`src/rtl/residual_arb_pkg.sv`:
```
// Shared types for the residual SRAM arbiter: requester identity, read tag and
// starvation counter width.
package residual_arb_pkg;

  localparam int STARVE_W = 3;

  typedef enum logic {
    REQ_CORE = 1'b0,
    REQ_HOST = 1'b1
  } req_id_t;

  typedef struct packed {
    logic    valid;
    req_id_t owner;
  } rd_tag_t;

endpackage

```
`src/rtl/residual_port_arb.sv`:
```
// Two-requester arbiter for one SRAM port: CORE has priority, HOST takes the
// port once it has lost STARVE_LIMIT consecutive cycles.
module residual_port_arb
  import residual_arb_pkg::*;
#(
  parameter int STARVE_LIMIT = 4
) (
  input  logic    clk,
  input  logic    rstn,
  input  logic    core_req,
  input  logic    host_req,
  output logic    core_gnt,
  output logic    host_gnt,
  output req_id_t winner
);

  logic [STARVE_W-1:0] host_starve;
  logic                host_wins;

  always_comb begin
    host_wins = host_req && (!core_req || (host_starve >= STARVE_W'(STARVE_LIMIT)));
    host_gnt  = host_wins;
    core_gnt  = core_req && !host_wins;
    winner    = host_wins ? REQ_HOST : REQ_CORE;
  end

  // Saturating count of consecutive cycles HOST asked and lost.
  always_ff @(posedge clk or negedge rstn) begin
    if (!rstn) begin
      host_starve <= '0;
    end else if (host_req && !host_wins) begin
      if (host_starve != {STARVE_W{1'b1}}) host_starve <= host_starve + 1'b1;
    end else begin
      host_starve <= '0;
    end
  end

endmodule

```
`src/rtl/residual_sram_arbiter.sv`:
```
// Shares the residual SRAM write and read ports between CORE and HOST, registers
// the winning commands and steers read returns back to their issuer.
module residual_sram_arbiter
  import residual_arb_pkg::*;
#(
  parameter int ADDR_WIDTH   = 10,
  parameter int DATA_WIDTH   = 128,
  parameter int SRAM_RD_LAT  = 1,
  parameter int STARVE_LIMIT = 4
) (
  input  logic                  clk,
  input  logic                  rstn,
  input  logic                  core_wreq,
  input  logic [ADDR_WIDTH-1:0] core_waddr,
  input  logic [DATA_WIDTH-1:0] core_wdata,
  input  logic [DATA_WIDTH-1:0] core_bwe,
  output logic                  core_wgnt,
  input  logic                  core_rreq,
  input  logic [ADDR_WIDTH-1:0] core_raddr,
  output logic                  core_rgnt,
  output logic                  core_rvalid,
  output logic [DATA_WIDTH-1:0] core_rdata,
  input  logic                  host_wreq,
  input  logic [ADDR_WIDTH-1:0] host_waddr,
  input  logic [DATA_WIDTH-1:0] host_wdata,
  input  logic [DATA_WIDTH-1:0] host_bwe,
  output logic                  host_wgnt,
  input  logic                  host_rreq,
  input  logic [ADDR_WIDTH-1:0] host_raddr,
  output logic                  host_rgnt,
  output logic                  host_rvalid,
  output logic [DATA_WIDTH-1:0] host_rdata,
  output logic                  sram_wen,
  output logic [ADDR_WIDTH-1:0] sram_waddr,
  output logic [DATA_WIDTH-1:0] sram_wdata,
  output logic [DATA_WIDTH-1:0] sram_bwe,
  output logic                  sram_ren,
  output logic [ADDR_WIDTH-1:0] sram_raddr,
  input  logic [DATA_WIDTH-1:0] sram_rdata
);

  localparam int TAG_DEPTH = 1 + SRAM_RD_LAT;

  req_id_t wr_winner;
  req_id_t rd_winner;
  logic    wr_any;
  logic    rd_any;
  rd_tag_t tag_pipe [TAG_DEPTH];

  residual_port_arb #(.STARVE_LIMIT(STARVE_LIMIT)) u_wr_arb (
    .clk      (clk),
    .rstn     (rstn),
    .core_req (core_wreq),
    .host_req (host_wreq),
    .core_gnt (core_wgnt),
    .host_gnt (host_wgnt),
    .winner   (wr_winner)
  );

  residual_port_arb #(.STARVE_LIMIT(STARVE_LIMIT)) u_rd_arb (
    .clk      (clk),
    .rstn     (rstn),
    .core_req (core_rreq),
    .host_req (host_rreq),
    .core_gnt (core_rgnt),
    .host_gnt (host_rgnt),
    .winner   (rd_winner)
  );

  assign wr_any = core_wgnt || host_wgnt;
  assign rd_any = core_rgnt || host_rgnt;

  // Command stage: accepted requests become SRAM commands one cycle later.
  always_ff @(posedge clk or negedge rstn) begin
    if (!rstn) begin
      sram_wen   <= 1'b0;
      sram_waddr <= '0;
      sram_wdata <= '0;
      sram_bwe   <= '0;
      sram_ren   <= 1'b0;
      sram_raddr <= '0;
    end else begin
      sram_wen <= wr_any;
      sram_ren <= rd_any;
      if (wr_any) begin
        sram_waddr <= (wr_winner == REQ_HOST) ? host_waddr : core_waddr;
        sram_wdata <= (wr_winner == REQ_HOST) ? host_wdata : core_wdata;
        sram_bwe   <= (wr_winner == REQ_HOST) ? host_bwe   : core_bwe;
      end else begin
        sram_bwe   <= '0;
      end
      if (rd_any) sram_raddr <= (rd_winner == REQ_HOST) ? host_raddr : core_raddr;
    end
  end

  // Tag stage: owner of each in-flight read, aligned with its SRAM return.
  always_ff @(posedge clk or negedge rstn) begin
    if (!rstn) begin
      for (int i = 0; i < TAG_DEPTH; i++) tag_pipe[i] <= '0;
    end else begin
      tag_pipe[0] <= rd_tag_t'{valid: rd_any, owner: rd_winner};
      for (int i = 1; i < TAG_DEPTH; i++) tag_pipe[i] <= tag_pipe[i-1];
    end
  end

  assign core_rvalid = tag_pipe[TAG_DEPTH-1].valid && (tag_pipe[TAG_DEPTH-1].owner == REQ_CORE);
  assign host_rvalid = tag_pipe[TAG_DEPTH-1].valid && (tag_pipe[TAG_DEPTH-1].owner == REQ_HOST);
  assign core_rdata  = sram_rdata;
  assign host_rdata  = sram_rdata;

endmodule

```
`config.mk`:
```
export PLATFORM = ihp-sg13g2
export DESIGN_NAME = residual_sram_arbiter
export DESIGN_NICKNAME = d
export VERILOG_FILES = /design/src/rtl/residual_arb_pkg.sv /design/src/rtl/residual_port_arb.sv /design/src/rtl/residual_sram_arbiter.sv
export SDC_FILE = /design/constraint.sdc
export NUM_CORES = 1
export LEC_CHECK = 0
export BUFFER_PORTS_ARGS = -buffer_cell sg13g2_buf_2
export CAP_MARGIN = 25
export CORE_AREA = 18 18 400 403
export CTS_CLUSTER_SIZE = 4
export DETAILED_ROUTE_END_ITERATION = 8
export DIE_AREA = 0 0 418 421
export PLACE_DENSITY_LB_ADDON = 0.2
export SYNTH_ARGS = -nofsm -noshare
export SYNTH_HDL_FRONTEND = slang
export SYNTH_SLANG_ARGS = --single-unit
```
`constraint.sdc`:
```
create_clock -name clk -period 1.8 [get_ports clk]
set_input_delay 0.09 -clock clk [delete_from_list [all_inputs] [get_ports clk]]
set_output_delay 0.09 -clock clk [all_outputs]
set_load 0.01 [all_outputs]
```
### Yosys cells after proc, flatten, opt, wreduce, memory -nomap -nowiden

Index checks and enable logic that the tools add are counted.

* mux-type cells: 11
* shift-type cells: 0
* magnitude comparators: 2
* bitwise gates (word level): 1
* add/subtract/negate cells: 2
* $mul: 0
* div/mod/pow operators: 0
* reductions and logical operators: 16
* equal/unequal tests: 4

Operator list (count)
* $mux W128: 3
* $mux W10: 2
* $mux W3: 4
* $logic_and A1 B1 Y1: 8
* $add A3 B1 Y3 const B: 2
* $ge A3 B3 Y1 const B: 2
* $ne A3 B3 Y1 const B: 2
* $logic_not A1 Y1: 4
* $logic_or A1 B1 Y1: 4
* $ne A2 B2 Y1 const B: 2
* $mux W1: 2
* $not A1 Y1: 1

* RAM bits: 0
* logic and storage cells: 47
* latch bits: 0
* bits in registers: 287
* bits of input ports: 686
* bits in read-only memories: 0
* output and inout bits: 540
* memories kept: 0

### Logic depth before layout (Yosys ltp)

Gate-level depths: netlist (run 1).

* word-level depth: 7
* mapped depth: 7
* gate-level depth less buffers: 3

### Modules after synthesis

From an unflattened synthesis (run 1), not the netlist that was laid out.

* cell total of the unflattened synthesis: 1326
* area total of the unflattened synthesis: 25626.6 um2

Modules (own cells, without submodules)
* residual_sram_arbiter: sequential area each 13765.9 um2, instances 1, cells an instance 1298, area each 25140.3 um2
* residual_port_arb: sequential area each 147.0 um2, instances 2, cells an instance 14, area each 243.1 um2

### Worst setup path after synthesis (run 1)

Ideal clock, no wire load.

* path type: register -> register
* start point: reg u_wr_arb.host_starve[2]
* end point: reg sram_bwe[100]
* data arrival time: 0.709 ns
* data required time: 1.674 ns
* path buffers: 4
* period minus slack after synthesis: 0.835 ns
* setup time: 0.126 ns
* setup slack: 0.965 ns
* stages on the path, launching flop included: 8
* cell sequence: dfrbpq_1 -> buf_4 -> nor2b_2 -> nand2b_2 -> buf_8 -> buf_16 -> buf_16 -> o21ai_1

* cells in the longest elaborated chain, start to end: 7
* elaborated cells on any way between the ends: 9
* those cells by class: order compare (1); mux (3); reduce/logical (5)

Ends and longest elaborated chain
* start, declared: line residual_port_arb.sv:17 `logic [STARVE_W-1:0] host_starve;`
* start signal, assigned: line residual_port_arb.sv:32 `if (host_starve != {STARVE_W{1'b1}}) host_starve <= host_starve + 1'b1;`
* $ge A3 B3 Y1 *: line residual_port_arb.sv:21 `host_wins = host_req && (!core_req || (host_starve >= STARVE_W'(STARVE_LIMIT)));`
* $logic_or A1 B1 Y1 *: line residual_port_arb.sv:21
* $logic_and A1 B1 Y1 *: line residual_port_arb.sv:21
* $logic_not A1 Y1: line residual_port_arb.sv:23 `core_gnt = core_req && !host_wins;`
* $logic_and A1 B1 Y1: line residual_port_arb.sv:23
* $logic_or A1 B1 Y1: line residual_sram_arbiter.sv:70 `assign wr_any = core_wgnt || host_wgnt;`
* $mux W128 *: line residual_sram_arbiter.sv:85 `if (wr_any) begin`
* end signal, assigned: line residual_sram_arbiter.sv:88 `sram_bwe <= (wr_winner == REQ_HOST) ? host_bwe : core_bwe;`
* end, declared: line residual_sram_arbiter.sv:36 `output logic [DATA_WIDTH-1:0] sram_bwe,`

Mark *: on every way between the ends. The rest lies on a longest branch, timed or not.
A chain may end at the register's enable or synchronous reset.

### Worst setup path in the final report (run 1)

* start point: reg u_wr_arb.host_starve[2]
* end point: reg sram_bwe[68]

Same word-level chain as after synthesis.

==> results.cfg, run 1 <==
[cells_and_area]
diodes = 0
stdcell_area_mm2 = 0.0476
post_route_cells_drive_above_1_share = 0.303
design.final.nets = 3896
utilization = 0.327
area.growth.synth_to_final_pct = 69.8

[worst_hold_path]
min_path_type = primary input to flop

[timing]
report.final.setup_viol = 0
skew_ns = 0.0123
setup_slack_ns = 0.120
rsz_0062_raised_after_global_routing = false
final.min_clock_period_ns = 1.68
drv_fanout = 1
fmaxAchievable_ghz = 0.595
finalHoldViolCount = 0
rel_slew_slack = 0.877
slew_viol_final = 0
setup_tns_ns = 0
max_slew.worst_pin.slew_ns = 0.308
final_min_period_over_clock_period = 0.933

[route]
postRouteAntennaNets = 0
routed_via_density = 5.73
drt_wl_total_mm = 131
route.detailed.drc = 0
routed_wire_length_per_instance_um = 40.7
firstDrtPassIters = 4
vias_after_detailed_routing = 18400
dr.first_iter.drc_count = 1038

[floorplanning]
boundaryPins = 1226
die-height_um = 421
core_region_area_mm2 = 0.146
die-area_mm2 = 0.176
initial_utilization = 0.193
die-width_um = 418
num_rows = 101
well_tap_count = 0

[place]
place_area_mm2 = 0.0341
place.port_buffers = 841
gp_congestion = 0.674
dp_hpwl_mm = 108
place_worst_setup_slack_ns = 0.345

[worst_setup_path]
worst_ep_required_time_ns = 2.01
crit_type = flop to flop
worstSetupStartpointType = flop
cp-end-kind = flop
timing.critical_path.arrival_ns = 1.89
regToRegSetupSlack_ns = 0.12
critPathMaxFanout = 8

[power]
power_per_cell_area_mw_per_mm2 = 482
p_leak_nw = 6570
vdd_drop_max_mv = 10.6
finalPower_w = 0.0230

[synth]
synth.area.mux_share = 0
synth.top_cell.area_share = 0.501
synth_area_leaders = dfrbpq_1 (50%), o21ai_1 (13%), nand3_1 (8.6%), buf_1 (7.5%), a22oi_1 (5.3%)
biggest_area_consumer_among_synthesized_cells = dfrbpq_1
yosys.area_share.xor_xnor = 0.00104
syn_area_mm2 = 0.0280
synth-seq-cells = 287
most_repeated_cell_in_the_gate_level_netlist_after_synthesis = o21ai_1
synthesis.instances = 1841
synth.yosys.warnings = 1
synth_comb_area_leader = compound AO/OA/AOI/OAI gates
ys_top_cells_by_count = o21ai_1 (404), buf_1 (289), dfrbpq_1 (287)
yosysUniqueCellTypes = 25
synth_compound_gate_area_share = 0.191
synthesis.area_per_instance_um2 = 15.2
synth_simple_gate_area_share = 0.140
mappedNetlistNets = 2527
yosysSeqAreaShare = 0.501
ys.flop_type = dfrbpq_1

[cts]
clk_path_buf_depth = 3
postCtsSetupRepairBufs = 0
buffer_type_at_the_clock_tree_root = buf_16
h-tree-depth = 4
clock_sink_count = 287
cts.reportedPaths.clkPinSlew_ns = 0.02
worst_skew_pair.late_latency_ns = 0.33
tritoncts.num_buffers = 89
tritoncts = done

[grt]
global_route.overflow_total = 0
first_global_vias = 19600
grt_first_pass_wirelength_mm = 178
grt.total_usage = 0.0928
initial_antenna_violation_count = 0
pin_count_of_the_biggest_net_entering_global_routing = 17

[status]
run_status = finished with violations
failed_checks = fanout limit

[flow_run]
maxCapViolCount = 0
[layout make-up]
class,count,area [um^2]
multi-input cells,993,9320
inverters,149,816
repair buffers,1690,19000
flip-flops and latches,287,14100
clock inverters,1,5.44
clock buffers,97,4400
fillers,9552,98100
[worst max-delay path, cell delays in order (launching register included)]
cell,delay (ns)
dfrbpq_1,0.20
nand2_1,0.10
buf_4,0.16
buf_2,0.12
nand3_1,0.11
dlygate4sd3_1,0.42
o21ai_1,0.05
dlygate4sd3_1,0.38
[layer usage]
layer | part of all wire | routed length (um) | vias to the layer above | global-route usage
Metal1 | - | - | 9053 | -
Metal2 | 0.46 | 59800 | 8921 | 0.193
Metal3 | 0.50 | 65000 | 420 | 0.167
Metal4 | 0.024 | 3130 | 55 | 0.00499
Metal5 | 0.024 | 3110 | - | 0.00809
[cells by family after synthesis]
group | after synthesis
XOR/XNOR | 2
buffers and inverters | 561
AO/OA/AOI/OAI | 556
AND/OR/NAND/NOR | 435
flip-flops | 287
[registers in the layout (all words and copies together) (netlist names)]
name / flops
sram_bwe: 128
sram_raddr: 10
sram_waddr: 10
sram_wdata: 128
sram_wen: 1
tag_pipe: 4
u_rd_arb.host_starve: 3
u_wr_arb.host_starve: 3
[through the flow]
stage | hold slack [ns] | cells
2_1_floorplan | 0.184 | 1841
3_3_place_gp | 0.180 | 2562
3_5_place_dp | 0.180 | 2562
4_1_cts | -0.100 | 3193
5_1_grt | 0.00297 | 3217
6_report | 0.0351 | 3217
[final timing paths]
| check | cells after the start | start | endpoint |
|---|---|---|---|
| setup / recovery | 7 | u_wr_arb.host_starve[2] | sram_bwe[68] |
| hold / removal | 3 | host_wreq | u_wr_arb.host_starve[0] |
| setup reg to reg | 7 | u_wr_arb.host_starve[2] | sram_bwe[68] |
| hold reg to reg | 0 | tag_pipe[2] | tag_pipe[0] |
| max in group asynchronous | 4 | rstn | sram_wdata[124] |
| min in group asynchronous | 2 | rstn | sram_wdata[85] |
[timing repair]
action                     CTS  global route
gates resized for setup      0             5
setup endpoints to repair    0            13
hold endpoints to repair   282            17
hold buffers               533            24
[layout by cell type, fill, tap and decap left out, types with 6 or more instances in the layout]
master / instances
a221oi_1: 10
a22oi_1: 138
buf_1: 259
buf_16: 97
buf_2: 864
buf_8: 6
dfrbpq_1: 287
dlygate4sd3_1: 557
inv_1: 149
nand2b_1: 139
nand3_1: 266
nor2_1: 13
o21ai_1: 404
[where the power goes]
group          switching, W  total, W  internal [W]
logic               0.00125   0.00300       0.00174
clock network       0.00293    0.0107       0.00779
registers          0.000189   0.00923       0.00904
Note: power is estimated with default switching activity, not from simulation.
==> inputs of run 2 (changes only) <==
- CORE_AREA: 18 18 400 403 -> 18 18 401 404
- DIE_AREA: 0 0 418 421 -> 0 0 419 422
- clock period: 1.8 -> 1.6 ns (I/O delays scaled with it)
==> run 2 against run 1 <==
  * The run still ends with fanout limit unresolved
  * Combinational power is 8.7% higher
  * Count of clock-buffer cells in the layout stayed put
  * Worst hold slack hardly changed
  * Sequential power is 13% higher
  * Register-to-register slack better by 0.02 ns
  * Worst setup slack worse by 0.019 ns
  * Routed wire length is 0.79% higher
  * First-iteration DRC count is 6.6% lower
  * Design area is 0.12% higher
  * Clock power is 13% higher
  * Clock skew is 0.0072 ns lower
  * Critical path type is now primary input to flop
  * Largest cell class unchanged
  * Largest power group unchanged
==> results.cfg, run 2 (synthesis gave the netlist of run 1 again) <==
[status]
run_status = finished with violations
failed_checks = fanout limit

[timing]
setup_tns_ns = 0
fmaxAchievable_ghz = 0.667
timing.hold.ws_ns = 0.0347
final_min_period_over_clock_period = 0.937
skew_ns = 0.00503
report.final.setup_viol = 0
max_slew.worst_pin.slew_ns = 0.369
slew_viol_final = 0
rsz_0062_raised_after_global_routing = false
rel_slew_slack = 0.853
final.min_clock_period_ns = 1.50
finalHoldViolCount = 0
drv_fanout = 1

[cts]
clock_sink_count = 287
clk_path_buf_depth = 3
h-tree-depth = 4
tritoncts.num_buffers = 89
tritoncts = done
cts.reportedPaths.clkPinSlew_ns = 0.02
postCtsSetupRepairBufs = 0
worst_skew_pair.late_latency_ns = 0.33
buffer_type_at_the_clock_tree_root = buf_16

[grt]
metal4_use_gr = 0.00727
grt_first_pass_wirelength_mm = 179
grtUsagemetal3 = 0.170
initial_antenna_violation_count = 2
global_route.overflow_total = 0
global_route.usage.metal2 = 0.190
first_global_vias = 19400
pin_count_of_the_biggest_net_entering_global_routing = 17
grt.total_usage = 0.0930
grt_busiest_layer = Metal2

[worst_hold_path]
holdPathStages = 3
min_path_type = primary input to flop

[route]
vias_after_detailed_routing = 18400
postRouteAntennaNets = 0
firstDrtPassIters = 5
routed_wire_length_per_instance_um = 41.0
route.detailed.drc = 0
dr.first_iter.drc_count = 969
drt_wl_total_mm = 132
routed_via_density = 5.70

[worst_setup_path]
critPathMaxFanout = 8
worst_ep_required_time_ns = 1.81
worstSetupStartpointType = primary input
crit_type = primary input to flop
timing.reg2reg.worst_path_depth = 7
regToRegSetupSlack_ns = 0.14
cp-end-kind = flop
timing.critical_path.arrival_ns = 1.70

[floorplanning]
die-height_um = 422
core_region_area_mm2 = 0.146
num_rows = 101
die-area_mm2 = 0.177
die-width_um = 419
initial_utilization = 0.192
well_tap_count = 0
boundaryPins = 1226

[power]
p_leak_nw = 6620
power_per_cell_area_mw_per_mm2 = 540
finalPower_w = 0.0257
vdd_drop_max_mv = 26.6

[cells_and_area]
n_fill_cell = 9489
top_regs = sram_bwe: 128 flops, sram_wdata: 128 flops
utilization = 0.326
diodes = 0
area.growth.synth_to_final_pct = 70.0
stdcell_area_mm2 = 0.0477
design.final.nets = 3903
post_route_cells_drive_above_1_share = 0.309
final_common_cell = buf_2
commonest_cells_after_routing_fill_and_taps_aside = buf_2 (879), dlygate4sd3_1 (549), o21ai_1 (404)

[place]
place_area_mm2 = 0.0343
dp_hpwl_mm = 109
gp_congestion = 0.652
place.port_buffers = 841

[flow_run]
maxCapViolCount = 0
[run 2: path summary, 6_finish.rpt]
check                                         from              to
setup reg to reg           u_wr_arb.host_starve[2]    sram_bwe[31]
min in group asynchronous                     rstn    sram_bwe[16]
setup / recovery                         host_rreq   sram_raddr[5]
max in group asynchronous                     rstn  sram_wdata[33]
hold reg to reg                        tag_pipe[2]     tag_pipe[0]
hold / removal                        core_bwe[79]    sram_bwe[79]
[run 2: what timing repair did]
action	CTS	global route
hold buffers	536	13
endpoints found under the hold margin	279	13
gates resized for setup	0	6
setup endpoints to repair	0	93
[run 2: metrics by stage]
stage,setup WS (ns),std cells
2_1_floorplan,0.765,1841
3_3_place_gp,0.186,2577
3_5_place_dp,0.177,2577
4_1_cts,0.00507,3211
5_1_grt,0.0167,3224
6_report,0.101,3224
[run 2: final cells by class]
type	count	area (um^2)	share of cell area
Clock buffer	97	4400	0.0923
Multi-Input combinational cell	993	9330	0.196
Sequential cell	287	14100	0.295
Timing Repair Buffer	1697	19100	0.400
Inverter	149	816	0.0171
Clock inverter	1	5.44	0.000114
[run 2: layer usage]
metal,routed length [um],part of all wire
Metal2,58800,0.44
Metal3,66600,0.50
Metal4,4330,0.033
Metal5,2370,0.018
[run 2: critical path: stages]
cell           delay, ns
dlygate4sd3_1       0.35
buf_2               0.10
inv_1               0.10
nor2_1              0.32
buf_1               0.23
a221oi_1            0.11
dlygate4sd3_1       0.41
[run 2: power breakdown]
group / internal (W) / total, W / switching, W
combinational: 0.00185 / 0.00326 / 0.00140
sequential: 0.0102 / 0.0104 / 0.000204
clock: 0.00877 / 0.0121 / 0.00331
total: 0.0208 / 0.0257 / 0.00492
==> inputs of run 3 (changes only) <==
- CORE_AREA: 18 18 401 404 -> 18 18 400 403
- DIE_AREA: 0 0 419 422 -> 0 0 418 421
- clock period: 1.6 -> 1.9 ns (I/O delays scaled with it)
==> run 3 against run 2 <==
  * The flow still finishes with violations (fanout limit)
  * Highest routed layer unchanged
  * Critical path depth did not move
  * Count of clock-buffer cells in the layout is the same
  * Die area is 0.48% lower
  * Clock power decreased by 16%
  * Global-route usage is 0.12 points lower
  * Non-clock buffer count grew 1
  * Power fell by 16%
==> results.cfg, run 3 (synthesis gave the netlist of run 1 again) <==
[worst_setup_path]
regToRegSetupSlack_ns = 0.20
reg2reg_to = sram_wdata[60]
crit_type = flop to flop
critPathMaxFanout = 8
timing.reg2reg.worst_path_depth = 7
cp-end-kind = flop
worstSetupStartpointType = flop
crit_path_cell_trace = buf_1 > buf_1 > buf_1 > buf_1 > nand3_1 > a22oi_1 > dlygate4sd3_1
r2r-start = u_wr_arb.host_starve[2]
critPathBufInv = 5
cp.depth = 7
worst_ep_required_time_ns = 2.12
crit_slowest_cell = dlygate4sd3_1
path_common_cell = buf_1
timing.critical_path.max_delay_family = buffers and inverters
slowest_delay_ns = 0.39
timing.critical_path.arrival_ns = 1.92

[grt]
global_route.overflow_total = 0
grt.total_usage = 0.0919
initial_antenna_violation_count = 0
pin_count_of_the_biggest_net_entering_global_routing = 17
grt_first_pass_wirelength_mm = 177
first_global_vias = 19400

[cts]
cts.reportedPaths.clkPinSlew_ns = 0.02
tritoncts = done
tritoncts.num_buffers = 89
h-tree-depth = 4
clk_path_buf_depth = 3
worst_skew_pair.late_latency_ns = 0.35
postCtsSetupRepairBufs = 0
clock_sink_count = 287
buffer_type_at_the_clock_tree_root = buf_16

[cells_and_area]
seq_area_mm2 = 0.0141
multi_input_comb_area_mm2 = 0.00932
non_filler_instance_count_after_layout = 3225
design.final.nets = 3904
post_route_cells_drive_above_1_share = 0.304
top_regs = sram_bwe: 128 flops, sram_wdata: 128 flops
n_fill_cell = 9570
diodes = 0
stdcell_area_mm2 = 0.0477
commonest_cells_after_routing_fill_and_taps_aside = buf_2 (867), dlygate4sd3_1 (557), o21ai_1 (404)
area.growth.synth_to_final_pct = 70.2
final_common_cell = buf_2

[route]
routed_via_density = 5.65
drt_wl_total_mm = 130
metal2_length_mm = 58.3
firstDrtPassIters = 5
dr_wl_metal4_mm = 3.54
route.detailed.drc = 0
dr.first_iter.drc_count = 923
route.metal3.wl_mm = 64.6
postRouteAntennaNets = 0
routed_wire_length_per_instance_um = 40.2
vias_after_detailed_routing = 18200

[flow_run]
maxCapViolCount = 0

[power]
p_leak_nw = 6570
vdd_drop_max_mv = 14.5
power_per_cell_area_mw_per_mm2 = 455

[floorplanning]
die-width_um = 418
well_tap_count = 0
boundaryPins = 1226
num_rows = 101
die-height_um = 421
die-area_mm2 = 0.176
core_region_area_mm2 = 0.146
initial_utilization = 0.193

[timing]
final.min_clock_period_ns = 1.70
skew_ns = 0.0279
finalHoldViolCount = 0
setup_tns_ns = 0
final_min_period_over_clock_period = 0.893
rel_slew_slack = 0.882
setup_slack_ns = 0.203
fmaxAchievable_ghz = 0.589
rsz_0062_raised_after_global_routing = false
max_slew.worst_pin.slew_ns = 0.295
drv_fanout = 1
report.final.setup_viol = 0
slew_viol_final = 0

[worst_hold_path]
min_path_type = primary input to primary output
endpoint_worst_hold = core_rdata[123]
min_from = sram_rdata[123]
holdPathStages = 0

[place]
place_worst_setup_slack_ns = 0.450
placedCellCount = 2570
place_area_mm2 = 0.0342
dp_hpwl_mm = 107
gp_congestion = 0.668
place.port_buffers = 841

[status]
failed_checks = fanout limit
run_status = finished with violations
## run 3: worst register-to-register path: cells and delay by family, from the launching register on
family,cells,stage delay (ns)
AOI/OAI and AO/OA,1,0.10
buffers and inverters,5,1.14
and+or+nand+nor,1,0.08
DFF,1,0.25
## run 3: layer usage
| layer | GRT usage | vias to the layer above | part of all wire |
|---|---|---|---|
| Metal1 | - | 9062 | - |
| Metal2 | 0.188 | 8673 | 0.45 |
| Metal3 | 0.167 | 438 | 0.50 |
| Metal4 | 0.00594 | 46 | 0.027 |
| Metal5 | 0.00813 | - | 0.024 |
## run 3: how the worst max path moves through the flow
stage / slack [ns] / endpoint / from
2_1_floorplan: 1.07 / sram_bwe[100] / u_wr_arb.host_starve[2]
3_3_place_gp: 0.47 / sram_wdata[41] / u_wr_arb.host_starve[2]
3_5_place_dp: 0.45 / sram_wdata[29] / host_wreq
4_1_cts: 0.10 / sram_wdata[43] / u_wr_arb.host_starve[2]
5_1_grt: 0.03 / sram_bwe[60] / u_wr_arb.host_starve[2]
6_report: 0.20 / sram_wdata[60] / u_wr_arb.host_starve[2]
## run 3: through the flow
| stage | hold WS, ns | util | power, W |
|---|---|---|---|
| global route | 0.0987 | 0.328 | 0.0224 |
| finish | 0.190 | 0.328 | 0.0217 |
| floorplan | 0.184 | - | 0.00963 |
| global placement | 0.186 | 0.235 | 0.0107 |
| detailed placement | 0.186 | 0.235 | 0.0107 |
| CTS | -0.0568 | 0.325 | 0.0218 |
## run 3: timing repair
| item | CTS | global route |
|---|---|---|
| gates resized for setup | 0 | 4 |
| hold endpoints to repair | 278 | 21 |
| hold buffers | 534 | 23 |
| setup endpoints to repair | 0 | 53 |
## run 3: power breakdown
| group | internal [W] | total, W | switching (W) |
|---|---|---|---|
| Combinational | 0.00166 | 0.00283 | 0.00117 |
| Sequential | 0.00857 | 0.00875 | 0.000183 |
| Clock | 0.00738 | 0.0102 | 0.00277 |
## run 3: area by class of cell
type,instances,area share
multi-input cells,993,0.195
inverters,149,0.0171
flip-flops and latches,287,0.295
clock buffers,97,0.0922
repair buffers,1698,0.401
clock inverters,1,0.000114
